### src/rtl/otter_cu_fsm_irq.sv
// otter_cu_fsm_irq: multi-cycle OTTER control FSM with prioritised maskable interrupts
module otter_cu_fsm_irq #(
  parameter int NUM_IRQ = 1,
  parameter int MEM_LAT = 1,
  localparam int IRQ_W = $clog2(NUM_IRQ > 1 ? NUM_IRQ : 2)
) (
  input  logic               FSM_clk,
  input  logic               FSM_rst,
  input  logic [6:0]         FSM_ir_opcode,
  input  logic [2:0]         FSM_ir_funct,
  input  logic [NUM_IRQ-1:0] FSM_irq,
  input  logic [NUM_IRQ-1:0] FSM_irq_mask,
  input  logic               FSM_mie,
  output logic               FSM_pc_write,
  output logic               FSM_reg_write,
  output logic               FSM_mem_rden1,
  output logic               FSM_mem_rden2,
  output logic               FSM_mem_we2,
  output logic               FSM_csr_we,
  output logic               FSM_mret_exec,
  output logic               FSM_int_taken,
  output logic [IRQ_W-1:0]   FSM_int_id,
  output logic [2:0]         FSM_state
);
  localparam logic [2:0] INIT = 3'd0, FETCH = 3'd1, EXEC = 3'd2, WB = 3'd3, INTR = 3'd4;
  localparam logic [6:0] OP_LOAD = 7'b0000011, OP_STORE = 7'b0100011, OP_SYS = 7'b1110011;
  localparam logic [1:0] WB_INIT = 2'(MEM_LAT - 1);
  logic [2:0] state, state_n;
  logic [1:0] wb_cnt;
  logic [NUM_IRQ-1:0] pending, eligible;
  logic [IRQ_W-1:0] sel, sel_n;
  logic is_load, is_alu, is_sys, csr_rw, ex, wb_last, decide, take;
  assign is_load = FSM_ir_opcode == OP_LOAD;
  assign is_sys = FSM_ir_opcode == OP_SYS;
  assign is_alu = FSM_ir_opcode inside {7'b0110011, 7'b0010011, 7'b0110111, 7'b0010111, 7'b1101111, 7'b1100111};
  assign csr_rw = is_sys && FSM_ir_funct != 3'b000 && !FSM_ir_funct[2];
  assign ex = state == EXEC;
  assign wb_last = state == WB && wb_cnt == 2'd0;
  assign decide = (ex && !is_load) || wb_last;
  assign eligible = (pending | FSM_irq) & FSM_irq_mask;
  assign take = decide && FSM_mie && |eligible;
  assign state_n = state == INIT ? FETCH :
                   state == FETCH ? EXEC :
                   ex && is_load ? WB :
                   decide ? (take ? INTR : FETCH) :
                   state == WB ? WB :
                   state == INTR ? FETCH : INIT;
  // fixed priority: lowest eligible channel wins
  always_comb begin
    sel_n = '0;
    for (int i = NUM_IRQ - 1; i >= 0; i--) if (eligible[i]) sel_n = IRQ_W'(i);
  end
  // state, load wait counter, sticky pending latches and serviced-id registers
  always_ff @(posedge FSM_clk or posedge FSM_rst) begin
    if (FSM_rst) begin
      state <= INIT;
      wb_cnt <= 2'd0;
      pending <= '0;
      sel <= '0;
      FSM_int_id <= '0;
    end else begin
      state <= state_n;
      wb_cnt <= ex && is_load ? WB_INIT : state == WB && wb_cnt != 2'd0 ? wb_cnt - 2'd1 : wb_cnt;
      pending <= (state == INTR ? pending & ~(NUM_IRQ'(1) << sel) : pending) | FSM_irq;
      if (take) sel <= sel_n;
      if (state == INTR) FSM_int_id <= sel;
    end
  end
  assign FSM_pc_write = (ex && !is_load) || wb_last || state == INTR;
  assign FSM_reg_write = (ex && (is_alu || csr_rw)) || wb_last;
  assign FSM_mem_rden1 = state == FETCH;
  assign FSM_mem_rden2 = ex && is_load;
  assign FSM_mem_we2 = ex && FSM_ir_opcode == OP_STORE;
  assign FSM_csr_we = ex && csr_rw;
  assign FSM_mret_exec = ex && is_sys && FSM_ir_funct == 3'b000;
  assign FSM_int_taken = state == INTR;
  assign FSM_state = state;
endmodule

### config.mk
export PLATFORM = asap7
export DESIGN_NAME = otter_cu_fsm_irq
export DESIGN_NICKNAME = d
export VERILOG_FILES = /design/src/rtl/otter_cu_fsm_irq.sv
export SDC_FILE = /design/constraint.sdc
export NUM_CORES = 1
export LEC_CHECK = 0
export ABC_AREA = 0
export BUFFER_PORTS_ARGS = -buffer_cell BUFx2_ASAP7_75t_R
export CAP_MARGIN = 10
export CORE_UTILIZATION = 45
export CORNER = TC
export DETAILED_ROUTE_END_ITERATION = 8
export GPL_ROUTABILITY_DRIVEN = 0
export PLACE_DENSITY = 0.77
export REMOVE_ABC_BUFFERS = 1
export SYNTH_ARGS = -nofsm -noshare
export SYNTH_HDL_FRONTEND = slang
export SYNTH_SLANG_ARGS = --single-unit
### constraint.sdc
# times in ps, capacitances in fF
create_clock -name FSM_clk -period 460 [get_ports FSM_clk]
set_input_delay 92 -clock FSM_clk [delete_from_list [all_inputs] [get_ports FSM_clk]]
set_output_delay 92 -clock FSM_clk [all_outputs]
set_load 2 [all_outputs]
### asap7_excerpts/config.mk
# From asap7/config.mk (excerpt)
# A value set with ?= is a default, which the design's own settings replace.
export DONT_USE_CELLS          = *x1p*_ASAP7* *xp*_ASAP7*
export DONT_USE_CELLS          += SDF* ICG*
export IO_PLACER_H             ?= M4
export IO_PLACER_V             ?= M5
export PLACE_DENSITY ?= 0.60
export MIN_ROUTING_LAYER       ?= M2
export MIN_CLK_ROUTING_LAYER   ?= M4
export MAX_ROUTING_LAYER       ?= M7
### asap7_excerpts/tech.lef
# From asap7/lef/asap7_tech_1x_201209.lef (excerpt)
LAYER M1
  TYPE ROUTING ;
  DIRECTION VERTICAL ;
  PITCH 0.036 ;
  WIDTH 0.018 ;
END M1
LAYER M2
  TYPE ROUTING ;
  DIRECTION HORIZONTAL ;
  WIDTH 0.018 ;
  PITCH 0.045 0.036 ;
END M2
LAYER M3
  TYPE ROUTING ;
  DIRECTION VERTICAL ;
  PITCH 0.036 ;
  WIDTH 0.018 ;
END M3
LAYER M4
  TYPE ROUTING ;
  DIRECTION HORIZONTAL ;
  PITCH 0.048 ;
  WIDTH 0.024 ;
END M4
LAYER M5
  TYPE ROUTING ;
  DIRECTION VERTICAL ;
  PITCH 0.048 ;
  WIDTH 0.024 ;
END M5
LAYER M6
  TYPE ROUTING ;
  DIRECTION HORIZONTAL ;
  PITCH 0.064 ;
  WIDTH 0.032 ;
END M6
LAYER M7
  TYPE ROUTING ;
  DIRECTION VERTICAL ;
  PITCH 0.064 ;
  WIDTH 0.032 ;
  TYPE ROUTING ;
  DIRECTION VERTICAL ;
END M7
# From asap7/lef/asap7sc7p5t_28_R_1x_220121a.lef (excerpt)
SITE asap7sc7p5t
  CLASS CORE ;
  SIZE 0.054 BY 0.270 ;
END asap7sc7p5t
### asap7_excerpts/setRC.tcl
# From asap7/setRC.tcl (excerpt)
# Resistance in kohm and capacitance in fF, per um of wire. Final timing uses extracted values instead.
set_layer_rc -layer M2 -resistance 4.62311E-02 -capacitance 1.84542E-01
set_layer_rc -layer M3 -resistance 3.63251E-02 -capacitance 1.53955E-01
set_layer_rc -layer M4 -resistance 2.03083E-02 -capacitance 1.89434E-01
set_layer_rc -layer M5 -resistance 1.93005E-02 -capacitance 1.71593E-01
set_layer_rc -layer M6 -resistance 1.18619E-02 -capacitance 1.76146E-01
set_layer_rc -layer M7 -resistance 1.25311E-02 -capacitance 1.47030E-01
set_wire_rc -signal -resistance 3.23151E-02 -capacitance 1.73323E-01
set_wire_rc -clock -resistance 5.13971E-02 -capacitance 1.44549E-01
### asap7_excerpts/cells.lib
/* An excerpt, not the whole library; the values are those that the flow read. Cells: for some kinds
   of gate, the type with the most instances after synthesis of run 1. It also covers part of the
   worst setup path after layout of run 1. Some of that path's arcs have their delay table, in full.
   The other tables are samples, cut to their first index points. All files have the units and
   conditions of the first. Other cells, attributes and tables are omitted. */
/* asap7/lib/NLDM/asap7sc7p5t_INVBUF_RVT_TT_nldm_220122.lib.gz */
library (asap7sc7p5t_INVBUF_RVT_TT_nldm_211120) {
  delay_model : table_lookup;
  capacitive_load_unit (1,ff);
  leakage_power_unit : "1pW";
  time_unit : "1ps";
  voltage_unit : "1V";
  input_threshold_pct_fall : 50;
  input_threshold_pct_rise : 50;
  nom_temperature : 25;
  nom_voltage : 0.7;
  output_threshold_pct_fall : 50;
  output_threshold_pct_rise : 50;
  slew_lower_threshold_pct_fall : 10;
  slew_lower_threshold_pct_rise : 10;
  slew_upper_threshold_pct_fall : 90;
  slew_upper_threshold_pct_rise : 90;
  operating_conditions (PVT_0P7V_25C) {
    process : 1;
    temperature : 25;
    voltage : 0.7;
  }
  lu_table_template (delay_template_7x7_x1) {
    variable_1 : input_net_transition;
    variable_2 : total_output_net_capacitance;
  }
  cell (BUFx2_ASAP7_75t_R) {
    area : 0.0729;
    pin (Y) {
      direction : output;
      function : "A";
      timing () {
        related_pin : "A";
        timing_sense : positive_unate;
        timing_type : combinational;
        cell_fall (delay_template_7x7_x1) {
          index_1 ("5, 10, 20, 40, 80, 160, 320");
          index_2 ("1.44, 2.88, 5.76, 11.52, 23.04, 46.08, 92.16");
          values ( \
            "18.469, 21.5177, 26.7805, 36.4587, 55.2937, 92.8053, 167.651", \
            "20.1543, 23.2247, 28.4881, 38.1668, 57.0363, 94.5265, 169.396", \
            "23.8343, 26.8191, 32.0155, 41.7962, 60.6564, 98.2173, 173.081", \
            "30.2713, 33.4216, 38.7057, 48.4234, 67.1997, 104.667, 179.54", \
            "39.1506, 42.5447, 48.1008, 57.9234, 76.8625, 114.324, 189.127", \
            "51.4428, 55.2048, 61.1634, 71.2342, 90.1515, 127.804, 202.553", \
            "67.8243, 72.1925, 78.8022, 89.4095, 108.375, 145.638, 220.33" \
          );
        }
      }
    }
    pin (A) {
      direction : input;
      capacitance : 0.534279;
    }
  }
  cell (INVx1_ASAP7_75t_R) {
    area : 0.04374;
    leakage_power () {
      value : 51.1588;
    }
    pin (Y) {
      direction : output;
      function : "!A";
    }
    pin (A) {
      direction : input;
      capacitance : 0.619928;
    }
  }
}
/* asap7/lib/NLDM/asap7sc7p5t_OA_RVT_TT_nldm_211120.lib.gz */
library (asap7sc7p5t_OA_RVT_TT_nldm_211120) {
  cell (OA211x2_ASAP7_75t_R) {
    area : 0.11664;
    leakage_power () {
      value : 158.446;
    }
    pin (Y) {
      direction : output;
      function : "(A1 * B * C) + (A2 * B * C)";
    }
    pin (A1) {
      direction : input;
      capacitance : 0.488092;
    }
    pin (A2) {
      direction : input;
      capacitance : 0.516908;
    }
    pin (B) {
      direction : input;
      capacitance : 0.393812;
    }
    pin (C) {
      direction : input;
      capacitance : 0.404454;
    }
  }
}
/* asap7/lib/NLDM/asap7sc7p5t_SEQ_RVT_TT_nldm_220123.lib */
library (asap7sc7p5t_SEQ_RVT_TT_nldm_220123) {
  power_lut_template (passive_power_template_7x1) {
    variable_1 : input_transition_time;
  }
  cell (DFFASRHQNx1_ASAP7_75t_R) {
    area : 0.37908;
    leakage_power () {
      value : 288.555;
    }
    pin (QN) {
      direction : output;
      function : "IQN";
    }
    pin (CLK) {
      direction : input;
      capacitance : 0.462899;
      internal_power () {
        when : "(!D * !RESETN * !SETN * !QN)";
        rise_power (passive_power_template_7x1) {
          index_1 ("5, 10");
          values ( \
            "0.267014, 0.264108" \
          );
        }
      }
    }
    pin (D) {
      direction : input;
      capacitance : 0.561679;
    }
    pin (RESETN) {
      direction : input;
      capacitance : 0.73979;
    }
    pin (SETN) {
      direction : input;
      capacitance : 1.07945;
    }
    ff (IQN,IQNN) {
      clear : "!SETN";
      clocked_on : "CLK";
      next_state : "!D";
      preset : "!RESETN";
    }
  }
}
/* asap7/lib/NLDM/asap7sc7p5t_SIMPLE_RVT_TT_nldm_211120.lib.gz */
library (asap7sc7p5t_SIMPLE_RVT_TT_nldm_211120) {
  lu_table_template (delay_template_7x7_x1) {
    variable_1 : input_net_transition;
    variable_2 : total_output_net_capacitance;
  }
  cell (AND3x1_ASAP7_75t_R) {
    area : 0.08748;
    leakage_power () {
      value : 100.76;
    }
    pin (Y) {
      direction : output;
      function : "(A * B * C)";
    }
    pin (A) {
      direction : input;
      capacitance : 0.589755;
    }
    pin (B) {
      direction : input;
      capacitance : 0.553015;
    }
    pin (C) {
      direction : input;
      capacitance : 0.55229;
    }
  }
  cell (OR4x1_ASAP7_75t_R) {
    area : 0.10206;
    pin (Y) {
      direction : output;
      function : "(A) + (B) + (C) + (D)";
      timing () {
        related_pin : "D";
        timing_sense : positive_unate;
        timing_type : combinational;
        cell_fall (delay_template_7x7_x1) {
          index_1 ("5, 10, 20, 40, 80, 160, 320");
          index_2 ("0.72, 1.44, 2.88, 5.76, 11.52, 23.04, 46.08");
          values ( \
            "36.674, 40.7448, 47.3437, 58.3922, 78.1093, 115.792, 190.54", \
            "37.6846, 41.7428, 48.3407, 59.393, 79.099, 116.809, 191.546", \
            "39.549, 43.6281, 50.2253, 61.2706, 80.98, 118.685, 193.412", \
            "42.9612, 47.0284, 53.5922, 64.6341, 84.3385, 122.039, 196.768", \
            "47.8582, 52.0525, 58.8766, 70.0989, 89.9795, 127.712, 202.461", \
            "54.7942, 59.236, 66.3184, 77.8726, 98.0583, 136.125, 210.858", \
            "65.7483, 70.5089, 78.165, 90.1969, 110.737, 148.931, 224.166" \
          );
        }
      }
    }
    pin (A) {
      direction : input;
      capacitance : 0.596175;
    }
    pin (B) {
      direction : input;
      capacitance : 0.551855;
    }
    pin (C) {
      direction : input;
      capacitance : 0.547777;
    }
    pin (D) {
      direction : input;
      capacitance : 0.567232;
    }
  }
}
== Use of the excerpt's cells after synthesis of run 1 ==
Instances and area
  INVx1: count 9, area 0.394 sq um
  AND3x1: count 7, area 0.612 sq um
  DFFASRHQNx1: count 6, area 2.274 sq um
  OA211x2: count 4, area 0.467 sq um
  OR4x1: count 2, area 0.204 sq um
  BUFx2: count 2, area 0.146 sq um
  types not in the excerpt (23): count 32, area 3.397 sq um
  total: count 62, area 7.494 sq um

== Worst setup path after layout of run 1, arc by arc ==
Loads are pin plus wire capacitance. Wire resistance can move a delay away from a plain table lookup.
Launch
  path type: input to output
  arrival at the input port: 92.0 ps
Arc by arc
  BUFx2: arc A->Y, edge in and out fall->fall, input wire delay 0.0 ps, input transition 0.1 ps, load capacitance 3.96 fF, cell delay 21.7 ps
  OR3x1: arc A->Y, edge in and out fall->fall, input wire delay 0.3 ps, input transition 18.6 ps, load capacitance 2.89 fF, cell delay 38.7 ps
  OR4x1: arc D->Y, edge in and out fall->fall, input wire delay 0.1 ps, input transition 26.9 ps, load capacitance 0.70 fF, cell delay 40.6 ps
  AO32x1: arc B1->Y, edge in and out fall->fall, input wire delay 0.1 ps, input transition 13.7 ps, load capacitance 2.26 fF, cell delay 37.2 ps
  OR2x2: arc B->Y, edge in and out fall->fall, input wire delay 0.2 ps, input transition 22.7 ps, load capacitance 0.69 fF, cell delay 26.3 ps
  BUFx2: arc A->Y, edge in and out fall->fall, input wire delay 0.1 ps, input transition 8.7 ps, load capacitance 2.16 fF, cell delay 21.1 ps
At the end point
  arrival: 278.8 ps
  data required time: 368.0 ps
  path slack: 89.2 ps

==> impl_metrics.csv, run 1 <==
group,metric,value,unit
outcome,outcome,"complete, no violations",
cts,cts_buffer_depth,2,
route,vias,667,
grt,grt_pass1_vias,686,
setup_path,critPathKind,"in2out",
setup_path,path_max_fanout,5,
timing,worst_slew_pin_slew,79.3,ps
setup_path,critPathArrivalTime,279,ps
synth,synth_area_per_cell,0.121,um^2
cts,clk_pin_slew,12,ps
timing,clock.fmax,2.70,GHz
grt,grt_pass1_wl,256,um
cts,post-cts-setup-buffer-count,0,
final_layout,layout_common_cells,"28 x BUFx2, 9 x INVx1, 7 x AND3x1, 6 x DFFASRHQNx1, 6 x TIEHIx1",
route,drtAntennaViolNets,0,
setup_path,slowest_delay,41,ps
setup_path,worst_path_max_delay_cell,"OR4x1",
synth,yosysSeqAreaShare,30.4,%
grt,grt_max_degree,9,
synth,syn_inst,62,
power_and_ir_drop,ir_worst_vdd,2.68,mV
synth,synth-main-ff-cell,"DFFASRHQNx1",
setup_path,required,368,ps
placement,portBuffers,25,
cts,hold_buffers,0,
timing,hold_viol_final,0,
cts,cts_tree,"done",
floorplanning,start_util,49.0,%
final_layout,antenna_cells,0,
route,drcViolationCount,0,
grt,grt-ovfl-total,0,
route,detail_route.wirelength,154,um
synth,synth-seq-cells,6,
grt,track_usage,5.61,%
power_and_ir_drop,power.leakage,7.12,nW
synth,synthesis.area,7.49,um^2
route,drt_pass1_iterations,2,
final_layout,final_common_cell,"BUFx2",
cts,clk_latency,36,ps
worst_hold_path,min_path_type,"reg2reg",
timing,skew,1.81,ps
route,wl_per_cell,1.31,um
timing,setup_tns,0,ps
synth,yosys_warnings,1,
cts,cts_max_level,1,
cts,numClockSinks,6,
placement,hpwl,133,um
power_and_ir_drop,total_power,0.0839,mW
floorplanning,die_x,6.08,um
synth,synthArstFlopShare,100,%
cts,post_cts_resized,0,
route,vias_per_cell,5.65,
timing,rsz0062_at_grt,"false",
setup_path,critPathCaptureType,"output port",
floorplanning,die_y,6.08,um
final_layout,drive_gt1_share,46.7,%
final_layout,final_nets,107,
power_and_ir_drop,powerDensity,8370,nW/um^2
route,dr.first_iter.drc_count,21,
timing,layout_min_cycle_time,371,ps
timing,slew_headroom,75.2,%
cts,cts_buffers,3,
cts,cts_root_buf,"BUFx2",
timing,finalSetupViolCount,0,
timing,period_share,80.6,%
floorplanning,rows,14,
setup_path,crit_buf_inv,2,
floorplanning,die_area,37.0,um^2
job,cap_violations,0,
setup_path,crit_chain,"BUFx2, OR3x1, OR4x1, AO32x1, OR2x2, BUFx2",
timing,drv_slew,0,
final_layout,syn2layout_area_growth,33.7,%
floorplanning,ios,27,
floorplanning,core-area,15.3,um^2
setup_path,cp-start-kind,"primary input",
setup_path,cp_top_family,"simple AND/OR/NAND/NOR gates",
synth,synth_cell_types,29,
setup_path,crit_top_cell,"BUFx2",
stage by stage:
step           instances  setup WS (ps)  util, %  hold WS, ps  instance area, um^2
2_1_floorplan         62            138        -         54.7                 7.16
3_3_place_gp         115           93.1     64.0         56.8                 9.80
3_5_place_dp         115           90.7     64.0         57.7                 9.80
4_1_cts              118           90.0     65.4         57.4                 10.0
5_1_grt              118           85.9     65.4         59.3                 10.0
6_report             118           89.2     65.4         57.2                 10.0
logic make-up after synthesis:
family,after synthesis,share of synthesized area [%]
AO/OA/AOI/OAI,9,15.8
AND/OR/NAND/NOR,29,38.3
buffers and inverters,16,14.4
other,2,1.17
flip-flops,6,30.4
path summary, 6_finish.rpt:
| check | startpoint | endpoint | slack, ps | cells after the start |
|---|---|---|---|---|
| setup / recovery | FSM_ir_opcode[6] | FSM_pc_write | 89 | 6 |
| max in group asynchronous | FSM_rst | wb_cnt[0] | 382 | 2 |
| setup reg to reg | FSM_state[1] | FSM_state[2] | 238 | 4 |
| min in group asynchronous | FSM_rst | pending | 65 | 2 |
| hold reg to reg | pending | pending | 57 | 1 |
| hold / removal | pending | pending | 57 | 1 |
per-layer routing:
layer  track usage [%]  routed length (um)  part of all wire, %  vias up
M1                   -                   -                    -      260
M2                10.3                  51                   33      330
M3                9.88                  66                   43       57
M4                4.37                  19                   12       20
M5                3.52                  16                   10        0
M6                   0                   0                    0        0
M7                   0                   0                    0        -
where the power goes:
part | switching (mW) | internal, mW | total (mW)
registers | 0.00816 | 0.0173 | 0.0255
logic | 0.0216 | 0.0250 | 0.0466
clock network | 0.00516 | 0.00660 | 0.0118
sequential cells by signal, indices dropped and copies added (netlist names):
signal	cells
FSM_state	3
pending	1
wb_cnt	2
synth_stat cells (all sizes together) (2+ instances only):
library cell / instances / area share, %
AND3: 7 / 8.2
AND2: 3 / 4.3
OR2: 2 / 2.3
NAND2: 3 / 3.5
OR3: 2 / 2.5
INV: 11 / 7.0
DFFASRHQN: 6 / 30
OR5: 2 / 3.1
BUF: 5 / 7.4
OR4: 2 / 2.7
OA211: 4 / 6.2
NOR2: 5 / 6.6
final cells by class:
cell class / count / area [um^2]
clock buffers: 3 / 0.219
fillers: 111 / 5.29
inverters: 11 / 0.525
multi-input cells: 38 / 4.05
flip-flops and latches: 6 / 2.27
well taps: 28 / 0.816
tie cells: 7 / 0.306
repair buffers: 25 / 1.82
Power figures use the tool's default switching activity.
==> run 2, diff against run 1 <==
Clock period 460 ps to 390 ps, I/O delays scaled along.
==> run 2 against run 1 <==
Register-to-register slack got worse by 70 ps. Flip-flop and latch count unchanged. Critical endpoint is now FSM_reg_write. Non-clock buffer count unchanged. Largest power group unchanged.
==> impl_metrics.csv, run 2 (synthesis results as in run 1) <==
group,metric,value,unit
cts,cts_buffers,3,
cts,post-cts-setup-buffer-count,0,
setup_path,worst_path_max_delay_cell,"DFFASRHQNx1",
cts,cts_root_buf,"BUFx2",
timing,clock.fmax,2.83,GHz
timing,layout_min_cycle_time,353,ps
cts,cts_buffer_depth,2,
floorplanning,rows,14,
cts,post_cts_resized,0,
grt,grt_pass1_vias,679,
floorplanning,core-area,15.3,um^2
route,dr.first_iter.drc_count,19,
job,cap_violations,0,
power_and_ir_drop,internal_power,0.0577,mW
final_layout,layout_common_cells,"28 x BUFx2, 9 x INVx1, 7 x AND3x1, 6 x DFFASRHQNx1, 6 x TIEHIx1",
timing,period_share,90.5,%
grt,grt-ovfl-total,0,
final_layout,drive_gt1_share,46.7,%
grt,track_usage,5.80,%
timing,rsz0062_at_grt,"false",
setup_path,critPathKind,"reg2out",
floorplanning,die_x,6.08,um
final_layout,final_nets,107,
setup_path,cp-start-kind,"flip-flop",
setup_path,crit_buf_inv,1,
final_layout,largest_reg_flops,3,
cts,clk_latency,36,ps
final_layout,syn2layout_area_growth,33.7,%
cts,numClockSinks,6,
floorplanning,start_util,49.0,%
route,wl_per_cell,1.31,um
route,drtAntennaViolNets,0,
setup_path,path_max_fanout,8,
grt,grt_max_degree,9,
setup_path,crit_chain,"AND2x4, AND5x1, OA211x2, OR3x2, BUFx2",
cts,clk_pin_slew,13,ps
grt,grt_pass1_wl,262,um
setup_path,slowest_delay,86,ps
power_and_ir_drop,power.leakage,7.12,nW
cts,hold_buffers,0,
timing,skew,2.11,ps
power_and_ir_drop,powerDensity,9900,nW/um^2
power_and_ir_drop,ir_worst_vdd,3.33,mV
floorplanning,die_y,6.08,um
timing,finalSetupViolCount,0,
timing,worst_slew_pin_slew,79.9,ps
final_layout,antenna_cells,0,
route,vias,659,
placement,hpwl,132,um
timing,hold_viol_final,0,
final_layout,final_common_cell,"BUFx2",
placement,dp_cells,115,
placement,portBuffers,25,
power_and_ir_drop,clockPowerShare,14.3,%
power_and_ir_drop,power_frac_seq,30.4,%
timing,slew_headroom,75.0,%
route,vias_per_cell,5.58,
route,detail_route.wirelength,154,um
timing,drv_slew,0,
route,drcViolationCount,0,
cts,cts_max_level,1,
worst_hold_path,min_path_type,"in2async",
setup_path,cp_top_family,"simple AND/OR/NAND/NOR gates",
floorplanning,ios,27,
timing,setup_tns,0,ps
outcome,outcome,"complete, no violations",
power_and_ir_drop,pwr-share-comb,55.2,%
route,drt_pass1_iterations,2,
power_and_ir_drop,swShare,41.8,%
setup_path,critPathCaptureType,"output port",
cts,cts_tree,"done",
floorplanning,die_area,37.0,um^2
setup_path,required,312,ps
power_and_ir_drop,switching_power,0.0414,mW
final_layout,layout.cells.non_filler,118,
setup_path,critPathArrivalTime,275,ps
==> run 2: cell counts in the layout (fill, tap and decap cells not counted) <==
No cell type changed its count.
==> run 2: through the flow <==
stage          power [mW]  area (um^2)  utilization [%]  setup slack [ps]  hold WS (ps)
6_report           0.0992         10.0             65.4              37.1          50.1
5_1_grt             0.103         10.0             65.4              29.6          49.8
4_1_cts            0.0997         10.0             65.4              37.2          49.9
3_5_place_dp       0.0852         9.80             64.0              51.0          57.9
3_3_place_gp       0.0850         9.80             64.0              51.1          57.0
2_1_floorplan      0.0674         7.16                -              96.2          54.7
==> run 2: area by class of cell <==
class	count	area, um^2
Inverter	11	0.525
Sequential cell	6	2.27
Tap cell	28	0.816
Fill cell	108	5.29
Clock buffer	3	0.219
Timing Repair Buffer	25	1.82
Tie cell	7	0.306
Multi-Input combinational cell	38	4.05
==> run 2: path summary, 6_finish.rpt <==
| path | from | end | slack [ps] | cells after the start |
|---|---|---|---|---|
| worst max-delay path | FSM_state[2] | FSM_reg_write | 37 | 5 |
| max in group asynchronous | FSM_rst | pending | 326 | 2 |
| worst min-delay path | FSM_rst | FSM_state[1] | 50 | 2 |
| worst max register to register | FSM_state[1] | FSM_state[2] | 168 | 4 |
| min in group FSM_clk | pending | pending | 57 | 1 |
| worst min register to register | pending | pending | 57 | 1 |
==> run 2: routing by layer <==
metal / part of all wire (%) / track usage [%] / up-vias / routed length, um
M1: - / - / 260 / -
M2: 34 / 11.1 / 330 / 52
M3: 40 / 9.70 / 49 / 62
M4: 13 / 4.13 / 20 / 20
M5: 12 / 4.13 / 0 / 18
M6: 0 / 0 / 0 / 0
M7: 0 / 0 / - / 0
==> run 2: worst register-to-register path, stage by stage (launching register included) <==
cell and delay [ps]:
DFFASRHQNx1 89, INVx3 22, AND3x1 37, AO32x1 35, AND2x2 23
==> run 2: power groups by stage <==
stage	registers (mW)	clock network [mW]	logic, mW
2_1_floorplan	0.0290	0	0.0384
3_3_place_gp	0.0301	0	0.0549
3_5_place_dp	0.0303	0	0.0549
4_1_cts	0.0301	0.0145	0.0551
5_1_grt	0.0307	0.0153	0.0572
6_report	0.0302	0.0142	0.0548
==> run 3, diff against run 2 <==
--- a/config.mk
+++ b/config.mk
@@ -14,3 +14,3 @@
 export GPL_ROUTABILITY_DRIVEN = 0
-export PLACE_DENSITY = 0.77
+export PLACE_DENSITY = 0.83
 export REMOVE_ABC_BUFFERS = 1
--- a/constraint.sdc
+++ b/constraint.sdc
@@ -4,2 +4,2 @@
 set_output_delay 78 -clock FSM_clk [all_outputs]
-set_load 2 [all_outputs]
+set_load 10 [all_outputs]
==> run 3 against run 2 <==
Wire length is 2.6% higher. Via count up 2.0%. Sequential power about the same. Setup slack got worse by 15 ps. Combinational power is 58% higher. Global-route usage barely moved. Clock power about the same. Worst hold slack better by 0.89 ps. Register-to-register slack barely moved. Flip-flop and latch count is the same. Critical path type unchanged. Largest cell class unchanged. Highest routed layer unchanged.
==> impl_metrics.csv, run 3 (synthesis results as in run 1) <==
group,metric,value,unit
route,vias,672,
worst_hold_path,min_path_type,"in2async",
grt,grt-ovfl-total,0,
timing,clock.fmax,2.72,GHz
cts,cts_buffers,3,
cts,clk_pin_slew,12,ps
cts,clk_latency,36,ps
route,drtAntennaViolNets,0,
placement,place_ws,36.1,ps
floorplanning,start_util,49.0,%
power_and_ir_drop,ir_worst_vdd,3.06,mV
grt,grt_max_degree,9,
cts,numClockSinks,6,
setup_path,required,312,ps
timing,whs,50.9,ps
final_layout,final_nets,107,
floorplanning,die_y,6.08,um
timing,drv_slew,0,
cts,hold_buffers,0,
timing,rsz0062_at_grt,"false",
setup_path,reg2reg_depth,4,
power_and_ir_drop,power.leakage,7.12,nW
floorplanning,core-area,15.3,um^2
route,drcViolationCount,0,
power_and_ir_drop,internal_power,0.0581,mW
power_and_ir_drop,power_frac_seq,23.1,%
timing,hold_viol_final,0,
power_and_ir_drop,swShare,55.5,%
placement,portBuffers,25,
setup_path,path_max_fanout,8,
power_and_ir_drop,powerDensity,13000,nW/um^2
route,dr.first_iter.drc_count,4,
cts,cts_max_level,1,
timing,period_share,94.2,%
floorplanning,die_x,6.08,um
grt,grt_pass1_wl,261,um
route,vias_per_cell,5.69,
placement,hpwl,134,um
setup_path,critPathCaptureType,"output port",
final_layout,final_common_cell,"BUFx2",
timing,skew,1.66,ps
final_layout,antenna_cells,0,
outcome,outcome,"complete, no violations",
floorplanning,rows,14,
cts,cts_tree,"done",
route,wl_per_cell,1.34,um
cts,cts_buffer_depth,2,
grt,track_usage,5.76,%
final_layout,layout_common_cells,"28 x BUFx2, 9 x INVx1, 7 x AND3x1, 6 x DFFASRHQNx1, 6 x TIEHIx1",
floorplanning,ios,27,
floorplanning,die_area,37.0,um^2
power_and_ir_drop,pwr-share-comb,66.3,%
job,cap_violations,0,
final_layout,drive_gt1_share,46.7,%
setup_path,cp-start-kind,"flip-flop",
route,drt_pass1_iterations,2,
cts,post-cts-setup-buffer-count,0,
final_layout,largest_reg_flops,3,
cts,cts_root_buf,"BUFx2",
setup_path,critPathKind,"reg2out",
route,detail_route.wirelength,158,um
setup_path,r2r_slack,168,ps
final_layout,syn2layout_area_growth,33.7,%
timing,slew_headroom,75.1,%
setup_path,critPathArrivalTime,290,ps
timing,setup_tns,0,ps
timing,layout_min_cycle_time,368,ps
final_layout,fin_util,65.4,%
setup_path,reg2reg_to,"FSM_state[2]",
timing,finalSetupViolCount,0,
timing,worst_slew_pin_slew,79.7,ps
final_layout,fillerInstances,101,
cts,post_cts_resized,0,
power_and_ir_drop,clockPowerShare,10.6,%
setup_path,rr_startpoint,"FSM_state[1]",
timing,fin_ws,22.5,ps
power_and_ir_drop,switching_power,0.0726,mW
grt,grt_pass1_vias,697,
## run 3: cell counts in the layout (fill, tap and decap cells not counted)
Identical to the previous run, type by type.
## run 3: worst max-delay path: stages, from the launching register on
cell,delay (ps)
DFFASRHQNx1,87
AND2x4,35
AND5x1,24
OA211x2,37
OR3x2,34
BUFx2,36
## run 3: worst max path at each step
stage,start,to,depth (start not counted)
after floorplan,FSM_state[2],FSM_pc_write,3
after global placement,FSM_ir_opcode[6],FSM_pc_write,6
after detailed placement,FSM_ir_opcode[6],FSM_pc_write,6
after CTS,FSM_state[2],FSM_reg_write,5
after global routing,FSM_state[2],FSM_reg_write,5
final,FSM_state[2],FSM_reg_write,5
## run 3: per-layer routing
| layer | global-route usage (%) | vias up | routed length, um |
|---|---|---|---|
| M1 | - | 260 | - |
| M2 | 9.63 | 344 | 47 |
| M3 | 11.1 | 49 | 71 |
| M4 | 3.42 | 19 | 23 |
| M5 | 4.49 | 0 | 15 |
| M6 | 0 | 0 | 0 |
| M7 | 0 | - | 0 |
## run 3: through the flow
| stage | cell area (um^2) | cells | total power [mW] |
|---|---|---|---|
| 2_1_floorplan | 7.16 | 62 | 0.0987 |
| 3_3_place_gp | 9.80 | 115 | 0.116 |
| 3_5_place_dp | 9.80 | 115 | 0.117 |
| 4_1_cts | 10.0 | 118 | 0.131 |
| 5_1_grt | 10.0 | 118 | 0.134 |
| 6_report | 10.0 | 118 | 0.131 |
## run 3: power by group through the flow
stage / logic [mW] / registers [mW] / clock network (mW)
after floorplan: 0.0697 / 0.0290 / 0
after global placement: 0.0861 / 0.0300 / 0
after detailed placement: 0.0865 / 0.0303 / 0
after CTS: 0.0867 / 0.0300 / 0.0141
after global routing: 0.0888 / 0.0305 / 0.0151
final: 0.0866 / 0.0302 / 0.0139
## run 3: layout make-up
cell class	count	area [um^2]	area share (%)
inverter	11	0.525	5.24
sequential	6	2.27	22.7
timing repair buffer	25	1.82	18.2
tap	28	0.816	8.15
multi-input combinational	38	4.05	40.5
tie	7	0.306	3.06
clock buffer	3	0.219	2.18
